`src/rtl/asip_ctrl_pkg.sv`:
```
`default_nettype none
// +--------------------------------------------------------------------------+
// | asip_ctrl_pkg                                                            |
// | Shared types and encodings for the RSA-ASIP pipeline control unit.       |
// | Revision: 1.0 - initial release                                          |
// +--------------------------------------------------------------------------+
package asip_ctrl_pkg;

  localparam int C_RW = 5;

  typedef enum logic [2:0] {
    OP_ALU_R  = 3'b000,
    OP_ALU_I  = 3'b001,
    OP_LOAD   = 3'b010,
    OP_STORE  = 3'b011,
    OP_BRANCH = 3'b100,
    OP_HALT   = 3'b101,
    OP_NOP6   = 3'b110,
    OP_NOP7   = 3'b111
  } opcode_t;

  typedef enum logic [1:0] {
    BR_BEQ  = 2'b00,
    BR_BNE  = 2'b01,
    BR_JMP  = 2'b10,
    BR_NONE = 2'b11
  } branch_t;

  typedef enum logic [1:0] {
    ST_IDLE   = 2'b00,
    ST_RUN    = 2'b01,
    ST_DRAIN  = 2'b10,
    ST_HALTED = 2'b11
  } state_t;

  typedef enum logic [1:0] {
    EXT_SIGN   = 2'b00,
    EXT_BRANCH = 2'b01,
    EXT_ZERO   = 2'b10,
    EXT_UNUSED = 2'b11
  } ext_sel_t;

  typedef struct packed {
    logic            valid;
    logic            wr_en;
    logic [C_RW-1:0] rw;
    branch_t         br_type;
  } shadow_t;

  localparam shadow_t C_SHADOW_BUBBLE = '{valid: 1'b0, wr_en: 1'b0, rw: '0, br_type: BR_NONE};

  function automatic logic br_taken(input branch_t br, input logic z);
    case (br)
      BR_BEQ:  return z;
      BR_BNE:  return !z;
      BR_JMP:  return 1'b1;
      default: return 1'b0;
    endcase
  endfunction

endpackage
`default_nettype wire

```
`src/rtl/hazard_detect.sv`:
```
`default_nettype none
// +--------------------------------------------------------------------------+
// | hazard_detect                                                            |
// | RAW check of the ID-stage sources against the in-flight writers.         |
// | Revision: 1.0 - initial release                                          |
// +--------------------------------------------------------------------------+
module hazard_detect
  import asip_ctrl_pkg::*;
#(
  parameter int RW     = C_RW,
  parameter int NSTAGE = 3
) (
  input  logic [RW-1:0]             ra_id,
  input  logic [RW-1:0]             rb_id,
  input  logic                      use_ra,
  input  logic                      use_rb,
  input  logic [NSTAGE-1:0]         wr_valid,
  input  logic [NSTAGE-1:0][RW-1:0] wr_rw,
  output logic                      hazard
);

  logic              w_ra_live;
  logic              w_rb_live;
  logic [NSTAGE-1:0] w_hit;

  // r0 reads as constant zero, so it can never depend on a writer
  assign w_ra_live = use_ra && (ra_id != '0);
  assign w_rb_live = use_rb && (rb_id != '0);

  generate
    for (genvar g = 0; g < NSTAGE; g++) begin : g_stage
      assign w_hit[g] = wr_valid[g] &&
                        ((w_ra_live && (ra_id == wr_rw[g])) ||
                         (w_rb_live && (rb_id == wr_rw[g])));
    end
  endgenerate

  assign hazard = |w_hit;

endmodule
`default_nettype wire

```
`src/rtl/control_unit.sv`:
```
`default_nettype none
// +--------------------------------------------------------------------------+
// | control_unit                                                             |
// | ID-stage decode, shadow writer pipe, RAW stall, branch flush and halt.   |
// | Revision: 1.0 - initial release                                          |
// +--------------------------------------------------------------------------+
module control_unit
  import asip_ctrl_pkg::*;
#(
  parameter int RW    = C_RW,
  parameter int DRAIN = 3
) (
  input  logic          clock,
  input  logic          reset,
  input  logic          run_en,
  input  logic [2:0]    opcode,
  input  logic [1:0]    func,
  input  logic [RW-1:0] ra_id,
  input  logic [RW-1:0] rb_id,
  input  logic [RW-1:0] rw_id,
  input  logic          z_ex,
  output logic [1:0]    branch,
  output logic [1:0]    ext_selector,
  output logic          rb_selector,
  output logic          wr_en_id,
  output logic          opb_sel_id,
  output logic          alu_func_id,
  output logic          wd_sel_id,
  output logic          wm_en_id,
  output logic          stall,
  output logic          flush,
  output logic          halted
);

  localparam int C_CNT_W = (DRAIN > 1) ? $clog2(DRAIN) : 1;

  state_t               r_state;
  state_t               w_state_nxt;
  logic [C_CNT_W-1:0]   r_cnt;
  logic [C_CNT_W-1:0]   w_cnt_nxt;
  shadow_t              r_ex;
  shadow_t              r_mem;
  shadow_t              r_wb;
  shadow_t              w_id_entry;
  shadow_t              w_ex_nxt;
  logic                 r_flush_q;

  opcode_t              w_op;
  logic                 w_dec_wr;
  logic                 w_dec_opb;
  logic                 w_dec_alu;
  logic                 w_dec_wd;
  logic                 w_dec_wm;
  logic                 w_dec_rbs;
  ext_sel_t             w_dec_ext;
  branch_t              w_dec_br;
  logic                 w_use_ra;
  logic                 w_use_rb;
  logic                 w_is_halt;

  logic                 w_run;
  logic                 w_taken;
  logic                 w_squash;
  logic                 w_hazard;
  logic                 w_issue;
  logic                 w_unused;

  assign w_op = opcode_t'(opcode);

  always_comb begin
    w_dec_wr  = 1'b0;
    w_dec_opb = 1'b0;
    w_dec_alu = 1'b0;
    w_dec_wd  = 1'b0;
    w_dec_wm  = 1'b0;
    w_dec_rbs = 1'b0;
    w_dec_ext = EXT_SIGN;
    w_dec_br  = BR_NONE;
    w_use_ra  = 1'b0;
    w_use_rb  = 1'b0;
    w_is_halt = 1'b0;
    case (w_op)
      OP_ALU_R: begin
        w_dec_wr  = 1'b1;
        w_dec_alu = func[0];
        w_use_ra  = 1'b1;
        w_use_rb  = 1'b1;
      end
      OP_ALU_I: begin
        w_dec_wr  = 1'b1;
        w_dec_opb = 1'b1;
        w_dec_alu = func[0];
        w_use_ra  = 1'b1;
      end
      OP_LOAD: begin
        w_dec_wr  = 1'b1;
        w_dec_opb = 1'b1;
        w_dec_wd  = 1'b1;
        w_use_ra  = 1'b1;
      end
      OP_STORE: begin
        w_dec_wm  = 1'b1;
        w_dec_rbs = 1'b1;
        w_dec_opb = 1'b1;
        w_use_ra  = 1'b1;
        w_use_rb  = 1'b1;
      end
      OP_BRANCH: begin
        if (branch_t'(func) != BR_NONE) begin
          w_dec_rbs = 1'b1;
          w_dec_alu = 1'b1;
          w_dec_ext = EXT_BRANCH;
          w_dec_br  = branch_t'(func);
          w_use_ra  = (branch_t'(func) != BR_JMP);
          w_use_rb  = (branch_t'(func) != BR_JMP);
        end
      end
      OP_HALT: w_is_halt = 1'b1;
      default: ;
    endcase
  end

  hazard_detect #(
    .RW     (RW),
    .NSTAGE (3)
  ) u_hazard (
    .ra_id    (ra_id),
    .rb_id    (rb_id),
    .use_ra   (w_use_ra),
    .use_rb   (w_use_rb),
    .wr_valid ({r_wb.valid & r_wb.wr_en, r_mem.valid & r_mem.wr_en, r_ex.valid & r_ex.wr_en}),
    .wr_rw    ({r_wb.rw, r_mem.rw, r_ex.rw}),
    .hazard   (w_hazard)
  );

  // The taken branch's flush cycle and the following one are both wrong-path slots
  assign w_run    = (r_state == ST_RUN);
  assign w_taken  = r_ex.valid && br_taken(r_ex.br_type, z_ex);
  assign w_squash = w_taken || r_flush_q;
  assign w_issue  = w_run && !w_squash && !w_hazard;

  assign stall  = !w_run || (w_hazard && !w_squash);
  assign flush  = w_taken;
  assign halted = (r_state == ST_HALTED);
  assign branch = r_ex.br_type;

  assign wr_en_id     = w_dec_wr  && w_issue;
  assign opb_sel_id   = w_dec_opb && w_issue;
  assign alu_func_id  = w_dec_alu && w_issue;
  assign wd_sel_id    = w_dec_wd  && w_issue;
  assign wm_en_id     = w_dec_wm  && w_issue;
  assign ext_selector = w_issue ? w_dec_ext : EXT_SIGN;
  // rb_selector feeds the rb_id mux that the hazard check reads, so it must not depend on stall
  assign rb_selector  = w_dec_rbs && w_run && !w_squash;

  assign w_id_entry = '{valid: 1'b1, wr_en: w_dec_wr, rw: rw_id, br_type: w_dec_br};
  assign w_ex_nxt   = w_issue ? w_id_entry : C_SHADOW_BUBBLE;

  always_comb begin
    w_state_nxt = r_state;
    w_cnt_nxt   = r_cnt;
    case (r_state)
      ST_IDLE: begin
        if (run_en) w_state_nxt = ST_RUN;
      end
      ST_RUN: begin
        if (!run_en) begin
          w_state_nxt = ST_IDLE;
        end else if (w_issue && w_is_halt) begin
          w_state_nxt = ST_DRAIN;
          w_cnt_nxt   = C_CNT_W'(DRAIN - 1);
        end
      end
      ST_DRAIN: begin
        if (r_cnt == '0) w_state_nxt = ST_HALTED;
        else             w_cnt_nxt   = r_cnt - C_CNT_W'(1);
      end
      ST_HALTED: w_state_nxt = ST_HALTED;
      default:   w_state_nxt = ST_IDLE;
    endcase
  end

  always_ff @(posedge clock or negedge reset) begin
    if (!reset) begin
      r_state   <= ST_IDLE;
      r_cnt     <= '0;
      r_ex      <= C_SHADOW_BUBBLE;
      r_mem     <= C_SHADOW_BUBBLE;
      r_wb      <= C_SHADOW_BUBBLE;
      r_flush_q <= 1'b0;
    end else begin
      r_state   <= w_state_nxt;
      r_cnt     <= w_cnt_nxt;
      r_ex      <= w_ex_nxt;
      r_mem     <= r_ex;
      r_wb      <= r_mem;
      r_flush_q <= w_taken;
    end
  end

  assign w_unused = ^{r_mem.br_type, r_wb.br_type};

endmodule
`default_nettype wire

```
`config.mk`:
```
export PLATFORM = ihp-sg13g2
export DESIGN_NAME = control_unit
export DESIGN_NICKNAME = d
export VERILOG_FILES = /design/src/rtl/asip_ctrl_pkg.sv /design/src/rtl/hazard_detect.sv /design/src/rtl/control_unit.sv
export SDC_FILE = /design/constraint.sdc
export NUM_CORES = 1
export LEC_CHECK = 0
export BUFFER_PORTS_ARGS = -buffer_cell sg13g2_buf_2
export CAP_MARGIN = 20
export CORE_MARGIN = 20
export CORE_UTILIZATION = 54
export CTS_CLUSTER_SIZE = 4
export DETAILED_ROUTE_END_ITERATION = 7
export HOLD_SLACK_MARGIN = 0.03
export PLACE_DENSITY_LB_ADDON = 0.12
export SYNTH_ARGS = -nofsm -noshare
export SYNTH_HDL_FRONTEND = slang
export SYNTH_SLANG_ARGS = --single-unit
```
`constraint.sdc`:
```
create_clock -name clock -period 1.6 [get_ports clock]
set_input_delay 0 -clock clock [delete_from_list [all_inputs] [get_ports clock]]
set_output_delay 0 -clock clock [all_outputs]
set_load 0.02 [all_outputs]
```
`ihp-sg13g2_excerpts/config.mk`:
```
# Some lines of ihp-sg13g2/config.mk
# A value set with ?= is a default, which the design's own settings replace.
export DONT_USE_CELLS += \
sg13g2_lgcp_1 \
sg13g2_sighold \
sg13g2_slgcp_1 \
sg13g2_dfrbp_2
export IO_PLACER_V ?= Metal2
export IO_PLACER_H ?= Metal3
export CORE_MARGIN ?= 17.5
export PLACE_DENSITY ?= 0.65
export MIN_ROUTING_LAYER    ?= Metal2
export MAX_ROUTING_LAYER    ?= Metal5
```
`ihp-sg13g2_excerpts/tech.lef`:
```
# Some lines of ihp-sg13g2/lef/sg13g2_tech.lef
LAYER Metal1
  TYPE ROUTING ;
  DIRECTION HORIZONTAL ;
  PITCH 0.42 ;
  WIDTH 0.16 ;
END Metal1
LAYER Metal2
  TYPE ROUTING ;
  DIRECTION VERTICAL ;
  PITCH 0.48 ;
  WIDTH 0.20 ;
END Metal2
LAYER Metal3
  TYPE ROUTING ;
  DIRECTION HORIZONTAL ;
  PITCH 0.42 ;
  WIDTH 0.20 ;
END Metal3
LAYER Metal4
  TYPE ROUTING ;
  DIRECTION VERTICAL ;
  PITCH 0.48 ;
  WIDTH 0.20 ;
END Metal4
LAYER Metal5
  TYPE ROUTING ;
  DIRECTION HORIZONTAL ;
  PITCH 0.42 ;
  WIDTH 0.20 ;
END Metal5
# Some lines of ihp-sg13g2/lef/sg13g2_stdcell.lef
SITE CoreSite
  CLASS CORE ;
  SIZE 0.48 BY 3.78 ;
END CoreSite
```
`ihp-sg13g2_excerpts/setRC.tcl`:
```
# Some lines of ihp-sg13g2/setRC.tcl
# kohm/um and pF/um, for estimates until the routed wires are extracted.
set_layer_rc -layer Metal2 -resistance 2.53519E-03 -capacitance 1.69121E-04
set_layer_rc -layer Metal3 -resistance 1.54329E-03 -capacitance 1.82832E-04
set_layer_rc -layer Metal4 -resistance 6.31424E-04 -capacitance 1.66454E-04
set_layer_rc -layer Metal5 -resistance 6.84051E-04 -capacitance 8.57431E-05
set_wire_rc -signal -resistance 2.07259E-03 -capacitance 1.73072E-04
set_wire_rc -clock -resistance 2.48603E-03 -capacitance 1.44812E-04
```
`ihp-sg13g2_excerpts/cells.lib`:
```
/* Excerpt of the cell library that the flow read, with its values unchanged. It holds, for a
   selection of cell families, the type with the most total area after synthesis of the first run.
   Some cells of the worst setup path after synthesis of the first run are included. Delay tables
   are given for some arcs of that path, cut to the rows and columns near its slews and loads. Of an
   arc's conditions, only those that set its delay on the path are kept. Everything else is left
   out. */
/* ihp-sg13g2/lib/sg13g2_stdcell_typ_1p20V_25C.lib */
library (sg13g2_stdcell_typ_1p20V_25C) {
  delay_model : table_lookup;
  capacitive_load_unit (1,pf);
  leakage_power_unit : "1pW";
  time_unit : "1ns";
  voltage_unit : "1V";
  input_threshold_pct_fall : 50;
  input_threshold_pct_rise : 50;
  nom_temperature : 25;
  nom_voltage : 1.2;
  output_threshold_pct_fall : 50;
  output_threshold_pct_rise : 50;
  slew_lower_threshold_pct_fall : 20;
  slew_lower_threshold_pct_rise : 20;
  slew_upper_threshold_pct_fall : 80;
  slew_upper_threshold_pct_rise : 80;
  operating_conditions (sg13g2_stdcell_typ_1p20V_25C) {
    process : 1;
    temperature : 25;
    voltage : 1.2;
  }
  lu_table_template (TIMING_DELAY_7x7ds1) {
    variable_1 : input_net_transition;
    variable_2 : total_output_net_capacitance;
  }
  cell (sg13g2_a221oi_1) {
    area : 14.5152;
    pin (Y) {
      direction : "output";
      function : "!((A1*A2)+(B1*B2)+C1)";
      max_capacitance : 0.3;
      timing () {
        related_pin : "B2";
        timing_sense : negative_unate;
        timing_type : combinational;
        when : "(A1 * !A2 * B1 * !C1)";
        cell_rise (TIMING_DELAY_7x7ds1) {
          index_1 ("0.0186, 0.0966");
          index_2 ("0.001, 0.0234");
          values ( \
            "0.107336, 0.3069", \
            "0.136267, 0.33759" \
          );
        }
      }
    }
    pin (A1) {
      direction : "input";
      capacitance : 0.00296655;
    }
    pin (A2) {
      direction : "input";
      capacitance : 0.00300247;
    }
    pin (B1) {
      direction : "input";
      capacitance : 0.00292453;
    }
    pin (B2) {
      direction : "input";
      capacitance : 0.00302059;
    }
    pin (C1) {
      direction : "input";
      capacitance : 0.0028559;
    }
  }
  cell (sg13g2_and2_1) {
    area : 9.072;
    cell_leakage_power : 137.61;
    pin (X) {
      direction : "output";
      function : "(A*B)";
      max_capacitance : 0.3;
      timing () {
        related_pin : "A";
        timing_sense : positive_unate;
        timing_type : combinational;
        cell_fall (TIMING_DELAY_7x7ds1) {
          index_1 ("0.0186, 0.0966, 0.174");
          index_2 ("0.001, 0.0234");
          values ( \
            "0.0563805, 0.112298", \
            "0.0899375, 0.147249", \
            "0.110853, 0.169767" \
          );
        }
      }
    }
    pin (A) {
      direction : "input";
      capacitance : 0.00254256;
    }
    pin (B) {
      direction : "input";
      capacitance : 0.00253612;
    }
  }
  cell (sg13g2_dfrbpq_1) {
    area : 48.9888;
    cell_leakage_power : 510.516;
    pin (Q) {
      direction : "output";
      function : "IQ";
      max_capacitance : 0.3;
      timing () {
        related_pin : "CLK";
        timing_sense : non_unate;
        timing_type : rising_edge;
        cell_fall (TIMING_DELAY_7x7ds1) {
          index_1 ("0.0186, 0.0966");
          index_2 ("0.001, 0.0234, 0.039");
          values ( \
            "0.154285, 0.209118, 0.243731", \
            "0.191894, 0.246853, 0.281603" \
          );
        }
      }
    }
    pin (CLK) {
      direction : "input";
      capacitance : 0.00276968;
    }
    pin (D) {
      direction : "input";
      capacitance : 0.00141962;
    }
    pin (RESET_B) {
      direction : "input";
      capacitance : 0.00508666;
    }
    ff (IQ,IQN) {
      clear : "RESET_B'";
      clocked_on : "CLK";
      next_state : "D";
    }
  }
  cell (sg13g2_nand4_1) {
    area : 10.8864;
    pin (Y) {
      direction : "output";
      function : "!(A*B*C*D)";
      max_capacitance : 0.3;
      timing () {
        related_pin : "C";
        timing_sense : negative_unate;
        timing_type : combinational;
        cell_fall (TIMING_DELAY_7x7ds1) {
          index_1 ("0.0186, 0.0966, 0.174");
          index_2 ("0.001, 0.0234");
          values ( \
            "0.0791897, 0.257114", \
            "0.10484, 0.287102", \
            "0.122763, 0.31317" \
          );
        }
      }
    }
    pin (A) {
      direction : "input";
      capacitance : 0.00287103;
    }
    pin (B) {
      direction : "input";
      capacitance : 0.00301034;
    }
    pin (C) {
      direction : "input";
      capacitance : 0.00302907;
    }
    pin (D) {
      direction : "input";
      capacitance : 0.00299934;
    }
  }
  cell (sg13g2_xor2_1) {
    area : 14.5152;
    cell_leakage_power : 184.817;
    pin (X) {
      direction : "output";
      function : "(A^B)";
      max_capacitance : 0.3;
    }
    pin (A) {
      direction : "input";
      capacitance : 0.00574527;
    }
    pin (B) {
      direction : "input";
      capacitance : 0.00513561;
    }
  }
}
```
# Word-level counts from Yosys, hierarchy flattened
# Index checks and enable logic that the tools add are counted.
[op_classes]
n_eq_ne = 24
reduce_logical = 47
add_sub_neg = 1
bitwise_logic = 3
n_mux = 26
[ops]
columns = ["op", "count"]
rows = [
  ["$eq A5 B5 Y1", 6],
  ["$logic_and A1 B1 Y1", 23],
  ["$mux W2", 9],
  ["$ne A2 B2 Y1 const B", 6],
  ["$reduce_bool A5 Y1", 2],
  ["$mux W1", 9],
  ["$mux W9", 1],
  ["$reduce_or A3 Y1", 3],
  ["$pmux W1 S2", 4],
  ["$pmux W2 S4", 1],
  ["$eq A2 B2 Y1 const B", 3],
  ["$eq A3 B2 Y1 const B", 2],
  ["$eq A3 B3 Y1 const B", 2],
  ["$logic_not A2 Y1", 3],
  ["$logic_or A1 B1 Y1", 5],
  ["$eq A2 B1 Y1 const B", 2],
  ["$logic_not A1 Y1", 4],
  ["$pmux W2 S2", 1],
  ["$reduce_and A4 Y1", 1],
  ["$reduce_or A2 Y1", 2],
  ["$reduce_or A4 Y1", 1],
  ["$and A1 B1 Y1", 3],
  ["$eq A3 B1 Y1 const B", 1],
  ["$logic_not A3 Y1", 1],
  ["6 further kinds", 6],
]
[word_totals]
in_bits = 24
output_inout_bits = 13
ff_bits = 28
wordCells = 114

# Logic depth before layout (Yosys ltp)
# Gate-level depths: netlist of the first run.
[logic_depth]
depth_word = 14
ltp_mapped = 7
mapped_depth_nobuf = 6

# Hierarchy
# From an unflattened synthesis of the first run, not the netlist that was laid out.
[unflattened]
cells_unflattened = 149
area_unflattened_um2 = 2667.1
[modules_own_cells]
columns = ["module", "seq_area_each_um2", "cells_per_inst", "n_inst", "area_each_um2"]
rows = [
  ["control_unit", 1371.7, 99, 1, 2021.2],
  ["hazard_detect", 0.0, 50, 1, 645.9],
]

# Least setup slack after synthesis of the first run
# Ideal clock, no wire load.
[synth_path]
path_kind = "reg-to-reg"
startpoint = "register r_ex[4] (netlist name)"
endpoint = "register r_ex[7] (netlist name)"
n_path_buf = 1
arrival_ns = 1.072
path_stages_with_launch = 8
setup_time_ns = 0.137
t_required_ns = 1.463
path_slack_ns = 0.391
period_less_slack_ns = 1.209
cell_sequence = "dfrbpq_1 > xor2_1 > nor4_2 > nand4_1 > a221oi_1 > nor3_2 > buf_8 > and2_1"
[synth_via]
elab_chain_len = 8
word_cells_on_any_way = 10
cone_classes = "2 x eq/ne; 1 x mux; 7 x reduce/logical"
[synth_lines]
columns = ["element", "line", "text"]
rows = [
  ["start: declaration", "control_unit.sv:41", "shadow_t r_ex;"],
  ["start signal: assignment", "control_unit.sv:194", "r_ex <= w_ex_nxt;"],
  ["$eq A5 B5 Y1, on equally long branches", "hazard_detect.sv:33, hazard_detect.sv:34", ""],
  ["$logic_and A1 B1 Y1, on equally long branches", "hazard_detect.sv:33, hazard_detect.sv:34", ""],
  ["$logic_or A1 B1 Y1 *", "hazard_detect.sv:33", "((w_ra_live && (ra_id == wr_rw[g])) ||"],
  ["$logic_and A1 B1 Y1 *", "hazard_detect.sv:32", "assign w_hit[g] = wr_valid[g] &&"],
  ["$reduce_or A3 Y1 *", "hazard_detect.sv:38", "assign hazard = |w_hit;"],
  ["$logic_not A1 Y1 *", "control_unit.sv:140", "assign w_issue = w_run && !w_squash && !w_hazard;"],
  ["$logic_and A1 B1 Y1 *", "control_unit.sv:140", ""],
  ["$mux W9 *", "control_unit.sv:157", "assign w_ex_nxt = w_issue ? w_id_entry : C_SHADOW_BUBBLE;"],
]
# Mark *: on every way between the ends. The rest lies on a longest branch, timed or not.
# A chain may end at the register's enable or synchronous reset.

# Final worst setup path of the first run
[layout_path]
startpoint = "register r_mem[4] (netlist name)"
endpoint = "output port wm_en_id"
[layout_via]
elab_chain_len = 8
word_cells_on_any_way = 10
cone_classes = "2 x eq/ne; 8 x reduce/logical"
[layout_lines]
columns = ["element", "line", "text"]
rows = [
  ["start: declaration", "control_unit.sv:42", "shadow_t r_mem;"],
  ["start signal: assignment", "control_unit.sv:195", "r_mem <= r_ex;"],
  ["$eq A5 B5 Y1, on equally long branches", "hazard_detect.sv:33, hazard_detect.sv:34", ""],
  ["$logic_and A1 B1 Y1, on equally long branches", "hazard_detect.sv:33, hazard_detect.sv:34", ""],
  ["$logic_or A1 B1 Y1 *", "hazard_detect.sv:33", ""],
  ["$logic_and A1 B1 Y1 *", "hazard_detect.sv:32", ""],
  ["$reduce_or A3 Y1 *", "hazard_detect.sv:38", ""],
  ["$logic_not A1 Y1 *", "control_unit.sv:140", ""],
  ["$logic_and A1 B1 Y1 *", "control_unit.sv:140", ""],
  ["$logic_and A1 B1 Y1 *", "control_unit.sv:151", "assign wm_en_id = w_dec_wm && w_issue;"],
  ["end: declaration", "control_unit.sv:29", "output logic wm_en_id,"],
]
# Marked as above.

# Cells and area after synthesis of the first run, for the excerpt's cell types
[synth_cells_by_type]
columns = ["cell_type", "count", "area_um2"]
rows = [
  ["dfrbpq_1", 28, 1371.7],
  ["xor2_1", 26, 377.4],
  ["and2_1", 12, 108.9],
  ["a221oi_1", 2, 29.0],
  ["nand4_1", 2, 21.8],
  ["other types (20)", 77, 754.7],
  ["all cells", 147, 2663.4],
]

# Worst setup path after synthesis of the first run, arc by arc
# Ideal clock, no wire load.
[synth_path_start]
path_kind = "reg-to-reg"
launch_clk_at_ns = 0.0000
[synth_path_arcs]
columns = ["cell_type", "pins", "edges", "input_transition_ns", "load_cap_pF", "cell_delay_ns"]
rows = [
  ["dfrbpq_1", "CLK -> Q", "rise -> fall", 0.0000, 0.0115, 0.1711],
  ["xor2_1", "B -> X", "fall -> fall", 0.0447, 0.0058, 0.1046],
  ["nor4_2", "A -> Y", "fall -> rise", 0.0607, 0.0031, 0.1378],
  ["nand4_1", "C -> Y", "rise -> fall", 0.0924, 0.0030, 0.1194],
  ["a221oi_1", "B2 -> Y", "fall -> rise", 0.0760, 0.0118, 0.2251],
  ["nor3_2", "B -> Y", "rise -> fall", 0.2154, 0.0156, 0.1062],
  ["buf_8", "A -> X", "fall -> fall", 0.0720, 0.0241, 0.0967],
  ["and2_1", "A -> X", "fall -> fall", 0.0264, 0.0214, 0.1108],
]
[synth_path_end]
arrival_ns = 1.0718
t_required_ns = 1.4626
path_slack_ns = 0.3908

==> flow_summary.json, run 1 <==
{
  "cts_tree": "done",
  "crit_top_cell": "buf_2",
  "die_x_microns": 110,
  "cp-start-kind": "register",
  "vdd_drop_max_mv": 3.46,
  "critPathKind": "register to primary output",
  "path_depth": 8,
  "yosys.area_share.xor_xnor": 0.169,
  "reg2reg_slack_ns": 0.27,
  "place_congestion": 0.541,
  "synth_cell_types": 25,
  "n_antenna_cell": 0,
  "io-pin-count": 37,
  "power_density_nw_per_um2": 651,
  "max_stage_delay_ns": 0.28,
  "power.static_leakage_nw": 98.6,
  "num-nets-final": 225,
  "yosys-top-cells-count": "28 x dfrbpq_1, 26 x xor2_1, 13 x nor2_1",
  "clk_pin_slew_ns": 0.05,
  "rr_worst_depth": 7,
  "crit-reg2reg-launch": "r_mem[4]",
  "critPathBufInv": 2,
  "wl_per_cell_microns": 23.4,
  "crit_end": "wm_en_id",
  "layout-drive-gt1-share": 0.231,
  "period_needed_ns": 1.51,
  "tightest_slew_ns": 0.297,
  "total_power_mw": 2.08,
  "wirelength_microns": 4660,
  "vias": 1097,
  "yosys.area_share.simple": 0.225,
  "dpl_cell_area_sq_um": 2950,
  "io_buffers": 35,
  "synth_top_area_share": 0.515,
  "core-area_sq_um": 4470,
  "setup_viol": 0,
  "yosys_warnings": 1,
  "wl_metal4_microns": 71,
  "ys.flop_type": "dfrbpq_1",
  "cp-end-kind": "primary output",
  "wl_metal2_microns": 2500,
  "synthMuxAreaShare": 0,
  "holdWs_ns": 0.0497,
  "cp.arrival_ns": 1.51,
  "grt_pass1_vias": 1204,
  "setup_ws_ns": 0.0943,
  "crit_fanout": 7,
  "cp_slowest_cell": "a221oi_1",
  "path_cells": "xor2_1 -> nor4_2 -> nand4_1 -> a221oi_1 -> nor3_2 -> buf_2 -> nor2b_1 -> buf_2",
  "numCtsBuffers": 5,
  "final-hold-violation-count": 0,
  "final_cells": 199,
  "design_area_sq_um": 3200,
  "final_antenna_net_count": 0,
  "dp_slack_ns": 0.229,
  "drt_pre_antenna_iters": 4,
  "final-max-slew-violation-count": 0,
  "clk_latency_ns": 0.19,
  "grt_pass1_wl_microns": 7520,
  "area_growth_syn_to_layout_pct": 20.0,
  "synth_most_common_cell": "dfrbpq_1",
  "antenna_found_initial": 0,
  "start_util": 0.596,
  "fp.dieH_microns": 110,
  "syn_nets": 171,
  "track_usage": 0.0556,
  "cts_buffer_depth": 2,
  "grt_overflow_total": 0,
  "synth_cells": 147,
  "drtIter0Drc": 26,
  "synth_comb_area_leader": "simple AND/OR/NAND/NOR gates",
  "drv_fanout": 0,
  "post-route-drc-count": 0,
  "hpwl_microns": 3750,
  "hp-class": "primary input to asynchronous set/reset pin",
  "rows": 17,
  "synth_compound_area_frac": 0.0504,
  "syn_area_sq_um": 2660,
  "htreeDepth": 2,
  "maxSlewHeadroom": 0.882,
  "grt_max_degree": 9,
  "cts_root_buf": "buf_4",
  "final_util": 0.714,
  "worstPathRequired_ns": 1.60,
  "dp.cells": 182,
  "yosysTopAreaCell": "dfrbpq_1",
  "synth-seq-cells": 28,
  "r2r_end": "r_ex[7]",
  "cp-startpoint": "r_mem[4]",
  "ys_seq_area_frac": 0.515,
  "status": "complete, no violations",
  "setup_tns_ns": 0,
  "skew_ns": 0.00645,
  "avgViaCountPerCell": 5.51,
  "drv_cap": 0,
  "timing.fmax_mhz": 664,
  "synth_area_leaders": "dfrbpq_1 52%, xor2_1 14%, and2_1 4.1%",
  "clock-sinks": 28,
  "die_area_sq_um": 12200,
  "syn_area_per_cell_sq_um": 18.1,
  "cp_top_family": "simple AND/OR/NAND/NOR gates",
  "nWellTaps": 0,
  "post-route-period-util": 0.941,
  "wl_metal3_microns": 2090
}
[cell usage in the layout (no fill, tap or decap)]
| cell | count |
|---|---|
| buf_1 | 5 |
| nor2b_1 | 5 |
| xor2_1 | 26 |
| xnor2_1 | 5 |
| inv_1 | 6 |
| a221oi_1 | 2 |
| nand2b_1 | 3 |
| tielo | 1 |
| dfrbpq_1 | 28 |
| dlygate4sd3_1 | 9 |
| nand3_1 | 2 |
| or2_1 | 1 |
| nor2_1 | 13 |
| buf_2 | 38 |
| and2_1 | 12 |
| nand4_1 | 2 |
| nor3_1 | 2 |
| buf_4 | 5 |
| a22oi_1 | 3 |
| nand3b_1 | 2 |
| nor3_2 | 1 |
| and3_1 | 2 |
| nor4_1 | 8 |
| a21oi_1 | 3 |
| nor4_2 | 2 |
| nand2_1 | 8 |
| o21ai_1 | 5 |
[worst reg2reg max path, stage delays in order (launching register included)]
cell      delay (ns)
dfrbpq_1        0.21
xor2_1          0.12
nor4_2          0.18
nand4_1         0.14
a221oi_1        0.28
nor3_2          0.10
buf_2           0.12
and2_1          0.08
[per-layer routing]
layer	share of wire	vias up	global-route usage
Metal2	0.54	475	0.135
Metal3	0.45	8	0.0927
Metal1	-	614	-
Metal4	0.015	0	0
Metal5	0	-	0
[repair_timing]
item                                    CTS  global route
hold buffers                              9             0
gates resized for setup                   0             1
hold endpoints to repair                  9             0
endpoints found under the setup margin    0             5
setup buffers                             0             3
[registers in the layout (all words and copies together) (netlist names)]
| register | flops |
|---|---|
| branch | 2 |
| r_cnt | 2 |
| r_ex | 7 |
| r_mem | 7 |
| r_state | 2 |
| r_wb | 7 |
| r_flush_q | 1 |
[layout make-up]
cell class | count | area, sq um
Clock buffer | 5 | 72.6
Sequential cell | 28 | 1370
Timing Repair Buffer | 52 | 528
Tie cell | 1 | 7.26
Fill cell | 206 | 1280
Multi-Input combinational cell | 107 | 1180
Inverter | 6 | 32.7
[power breakdown]
part,internal [mW],switching [mW]
clock,0.115,0.128
combinational,0.238,0.234
sequential,1.25,0.118
[worst min path at each step]
stage                     end  cells after the start
finish              branch[1]                      1
global route        branch[0]                      1
CTS                 branch[0]                      1
detailed placement    r_ex[6]                      2
global placement      r_ex[2]                      2
floorplan             r_ex[2]                      1
[cell families (layout without fill, tap and decap cells)]
| logic type | after synthesis | after routing |
|---|---|---|
| AND/OR/NAND/NOR | 63 | 63 |
| XOR/XNOR | 31 | 31 |
| flip-flops | 28 | 28 |
| AO/OA/AOI/OAI | 13 | 13 |
| buffers and inverters | 11 | 63 |
| other | 1 | 1 |
No activity file was read; power rests on OpenSTA's default activity.
==> run 2, diff against run 1 <==
REMOVE_ABC_BUFFERS = 1   (was default)
==> flow_summary.json, run 2 (synthesized netlist as in run 1, its figures left out) <==
{
  "post-route-period-util": 0.924,
  "skew_ns": 0.00496,
  "grt_max_degree": 9,
  "total_power_mw": 2.11,
  "drtIter0Drc": 36,
  "final-max-slew-violation-count": 0,
  "crit_fanout": 8,
  "rows": 17,
  "largestRegisters": "r_ex x7, r_mem x7, r_wb x7",
  "period_needed_ns": 1.48,
  "vias": 1170,
  "status": "complete, no violations",
  "grt_pass1_wl_microns": 7670,
  "clock-sinks": 28,
  "antenna_found_initial": 0,
  "setup_ws_ns": 0.122,
  "dp_slack_ns": 0.234,
  "numCtsBuffers": 5,
  "clk_latency_ns": 0.20,
  "grt_overflow_total": 0,
  "grt_pass1_vias": 1211,
  "clk_pin_slew_ns": 0.05,
  "core-area_sq_um": 4470,
  "crit_top_cell": "buf_2",
  "io-pin-count": 37,
  "cp-start-kind": "register",
  "die_area_sq_um": 12200,
  "fp.dieH_microns": 110,
  "cp-end-kind": "primary output",
  "final_cell_mix": "36 x buf_2, 28 x dfrbpq_1, 26 x xor2_1",
  "maxSlewHeadroom": 0.879,
  "post-route-drc-count": 0,
  "final_antenna_net_count": 0,
  "io_buffers": 35,
  "cts_buffer_depth": 2,
  "final-hold-violation-count": 0,
  "setup_tns_ns": 0,
  "drv_fanout": 0,
  "cp.arrival_ns": 1.48,
  "setup_viol": 0,
  "max_stage_delay_ns": 0.27,
  "die_x_microns": 110,
  "start_util": 0.596,
  "final_util": 0.719,
  "tightest_slew_ns": 0.304,
  "wl_per_cell_microns": 25.1,
  "cp_slowest_cell": "a221oi_1",
  "final_common_cell": "buf_2",
  "critPathKind": "register to primary output",
  "drv_cap": 0,
  "vdd_drop_max_mv": 4.74,
  "n_antenna_cell": 0,
  "cts_tree": "done",
  "nWellTaps": 0,
  "power.static_leakage_nw": 97.6,
  "path_cells": "xor2_1 -> nor4_2 -> nand4_1 -> a221oi_1 -> nor3_2 -> buf_2 -> and2_1 -> buf_2",
  "area_growth_syn_to_layout_pct": 20.7,
  "num-nets-final": 225,
  "timing.fmax_mhz": 676,
  "worstPathRequired_ns": 1.60,
  "layout-drive-gt1-share": 0.236,
  "track_usage": 0.0579,
  "place_congestion": 0.548,
  "cts_root_buf": "buf_4",
  "wirelength_microns": 5000,
  "htreeDepth": 2,
  "power_density_nw_per_um2": 657,
  "avgViaCountPerCell": 5.88,
  "hp-class": "primary input to register",
  "hpwl_microns": 3920,
  "drt_pre_antenna_iters": 4
}
-- run 2: cell count changes in the layout (fill, tap and decap cells not counted), sizes merged --
| cell | delta |
|---|---|
| buf | +1 |
| dlygate4sd3 | -1 |
-- run 2: stage by stage --
| stage | area (sq um) | instances | hold WS (ns) |
|---|---|---|---|
| 6_report | 3220 | 199 | 0.0411 |
| 2_1_floorplan | 2590 | 142 | 0.0865 |
| 3_3_place_gp | 2960 | 183 | 0.150 |
| 3_5_place_dp | 2960 | 183 | 0.151 |
| 5_1_grt | 3220 | 199 | 0.0435 |
| 4_1_cts | 3160 | 196 | 0.0388 |
-- run 2: routing by layer --
metal / GRT usage / vias up / wire length (microns)
Metal4: 0 / 0 / 102
Metal5: 0 / - / 0
Metal1: - / 619 / -
Metal3: 0.0891 / 26 / 2180
Metal2: 0.150 / 525 / 2720
-- run 2: cell type report --
| type | count | area (sq um) |
|---|---|---|
| flip-flops and latches | 28 | 1370 |
| fillers | 206 | 1260 |
| multi-input cells | 107 | 1220 |
| repair buffers | 52 | 515 |
| clock buffers | 5 | 72.6 |
| inverters | 6 | 32.7 |
| tie cells | 1 | 7.26 |
-- run 2: worst max-delay path, delay by kind of cell, from the launching register on --
family          cells  cell delay (ns)
compound gates      1             0.27
xor+xnor            1             0.12
simple gates        4             0.46
buf+inv             2             0.21
flops               1             0.21
-- run 2: where the power goes --
group / switching [mW] / internal, mW
Sequential: 0.121 / 1.25
Combinational: 0.257 / 0.242
Clock: 0.130 / 0.115
Total: 0.508 / 1.61
-- run 2: worst paths after layout --
| kind | startpoint | endpoint | slack, ns | depth (start not counted) |
|---|---|---|---|---|
| setup / recovery | r_mem[4] | wr_en_id | 0.12 | 8 |
| hold / removal | run_en | r_state[0] | 0.04 | 3 |
| setup reg to reg | r_mem[4] | branch[0] | 0.26 | 8 |
| hold reg to reg | r_mem[7] | r_wb[7] | 0.22 | 0 |
| max in group asynchronous | reset | r_wb[4] | 0.72 | 4 |
| min in group asynchronous | reset | r_state[1] | 0.40 | 2 |
-- run 2: what timing repair did --
item                                   in CTS  in global routing
setup buffers                               0                  3
hold buffers                                8                  0
endpoints found under the hold margin      10                  0
setup endpoints to repair                   0                  2
gates resized for setup                     0                  4
==> run 3, diff against run 2 <==
SYNTH_HIERARCHICAL = 1   (was default)
==> flow_summary.json, run 3 <==
{
  "place_congestion": 0.554,
  "yosysTopAreaCell": "dfrbpq_1",
  "drv_fanout": 0,
  "antenna_found_initial": 0,
  "cp-end-kind": "primary output",
  "synth_area_leaders": "dfrbpq_1 51%, xor2_1 11%, xnor2_1 5.4%",
  "rsz0062_at_grt": "true",
  "grt_pass1_wl_microns": 8270,
  "die_x_microns": 110,
  "power_density_nw_per_um2": 527,
  "pwr-share-seq": 0.670,
  "final_antenna_net_count": 0,
  "setup_tns_ns": 0,
  "total_power_mw": 1.73,
  "cts_buffer_depth": 2,
  "post-route-period-util": 0.955,
  "p_comb_frac": 0.186,
  "setup_viol": 0,
  "synth_most_common_cell": "dfrbpq_1",
  "fp.dieH_microns": 110,
  "critPathKind": "register to primary output",
  "ys_seq_area_frac": 0.514,
  "layout-drive-gt1-share": 0.267,
  "start_util": 0.592,
  "cp-start-kind": "register",
  "synth_cells": 149,
  "synth-seq-cells": 28,
  "maxSlewHeadroom": 0.891,
  "final-max-slew-violation-count": 0,
  "dpl_cell_area_sq_um": 2990,
  "final_common_cell": "buf_2",
  "yosys-top-cells-count": "28 x dfrbpq_1, 20 x xor2_1, 15 x and2_1",
  "internal_power_mw": 1.38,
  "syn_area_sq_um": 2670,
  "syn_area_per_cell_sq_um": 17.9,
  "largestRegisters": "r_ex x7, r_mem x7, r_wb x7",
  "p_sw_mw": 0.353,
  "grt_overflow_total": 0,
  "core-area_sq_um": 4500,
  "track_usage": 0.0616,
  "ys.flop_type": "dfrbpq_1",
  "final-hold-violation-count": 0,
  "clk_latency_ns": 0.20,
  "drt_pre_antenna_iters": 4,
  "synth_top_area_share": 0.514,
  "p_sw_frac": 0.204,
  "avgViaCountPerCell": 6.00,
  "yosys_warnings": 4,
  "final_cell_mix": "37 x buf_2, 23 x dfrbpq_1, 20 x xor2_1",
  "worstPathRequired_ns": 1.60,
  "cts_tree": "done",
  "post-route-drc-count": 0,
  "tightest_slew_ns": 0.274,
  "timing.fmax_mhz": 655,
  "nWellTaps": 0,
  "vias": 1211,
  "area_growth_syn_to_layout_pct": 23.1,
  "rows": 17,
  "power_frac_clock": 0.144,
  "io_buffers": 35,
  "design_area_sq_um": 3280,
  "dp.cells": 185,
  "die_area_sq_um": 12200,
  "hp-class": "primary input to asynchronous set/reset pin",
  "skew_ns": 0.00806,
  "cts_root_buf": "buf_4",
  "numCtsBuffers": 5,
  "n_antenna_cell": 0,
  "clock-sinks": 28,
  "synth_cell_types": 25,
  "grt_pass1_vias": 1279,
  "power.static_leakage_nw": 99.3,
  "status": "complete, no violations",
  "num-nets-final": 228,
  "clk_pin_slew_ns": 0.05,
  "wl_per_cell_microns": 26.0,
  "grt_max_degree": 9,
  "drv_cap": 0,
  "wirelength_microns": 5250,
  "period_needed_ns": 1.53,
  "drtIter0Drc": 57,
  "crit_fanout": 7,
  "final_cells": 202,
  "cp.arrival_ns": 1.53,
  "hpwl_microns": 4080,
  "htreeDepth": 2,
  "vdd_drop_max_mv": 1.89,
  "io-pin-count": 37
}
## run 3: area by class of cell
type,instances,area (sq um)
Clock buffer,5,72.6
Tie cell,1,7.26
Fill cell,193,1220
Timing Repair Buffer,52,543
Multi-Input combinational cell,107,1220
Sequential cell,28,1380
Inverter,9,61.7
## run 3: worst max-delay path: stages, from the launching register on
cell and delay, ns:
dfrbpq_2 0.21, xor2_1 0.14, nor4_2 0.07, nand3_1 0.05, a21o_1 0.11, nand3_1 0.09
or4_2 0.33, inv_8 0.04, buf_2 0.10, and2_1 0.09, buf_2 0.10
## run 3: logic make-up after synthesis
logic type | count (synthesis) | share of synthesized area
other | 1 | 0.00272
buffers and inverters | 13 | 0.0367
XOR/XNOR | 30 | 0.163
flip-flops | 28 | 0.514
multiplexers | 1 | 0.00748
AND/OR/NAND/NOR | 57 | 0.205
AO/OA/AOI/OAI | 19 | 0.0707
## run 3: power groups by stage
| stage | Sequential, mW | Combinational (mW) | Clock [mW] |
|---|---|---|---|
| CTS | 1.16 | 0.297 | 0.255 |
| floorplan | 1.15 | 0.183 | 0 |
| global placement | 1.16 | 0.270 | 0 |
| global route | 1.17 | 0.347 | 0.283 |
| detailed placement | 1.17 | 0.281 | 0 |
| finish | 1.16 | 0.322 | 0.250 |
## run 3: final timing paths
check	from	endpoint	slack (ns)	depth (start not counted)
max	r_mem[4]	wm_en_id	0.07	10
min	reset	branch[0]	0.05	1
max reg2reg	r_mem[4]	r_state[1]	0.17	10
min reg2reg	r_mem[7]	r_wb[7]	0.21	0
max in group asynchronous	reset	r_mem[3]	1.08	3
min in group clock	opcode[1]	r_ex[7]	0.07	3
## run 3: layer usage
layer,vias to the layer above,track usage,routed length [microns]
Metal2,535,0.153,2760
Metal3,41,0.0986,2280
Metal4,0,0.00196,201
Metal5,-,0,0
Metal1,635,-,-
## run 3: what timing repair did
action                                  4_1_cts  5_1_grt
pin swaps                                     1        5
endpoints found under the setup margin        1        5
endpoints found under the hold margin         9        0
setup buffers                                 0        3
hold buffers                                  9        0
gates resized for setup                       0       12
## run 3: per-stage QoR
stage | utilization | setup WS, ns | hold slack, ns
after global placement | 0.663 | 0.153 | 0.147
after global routing | 0.729 | -0.0240 | 0.0504
final | 0.729 | 0.0727 | 0.0539
after floorplan | - | 0.384 | 0.0587
after detailed placement | 0.663 | 0.128 | 0.147
after CTS | 0.712 | 0.0164 | 0.0501
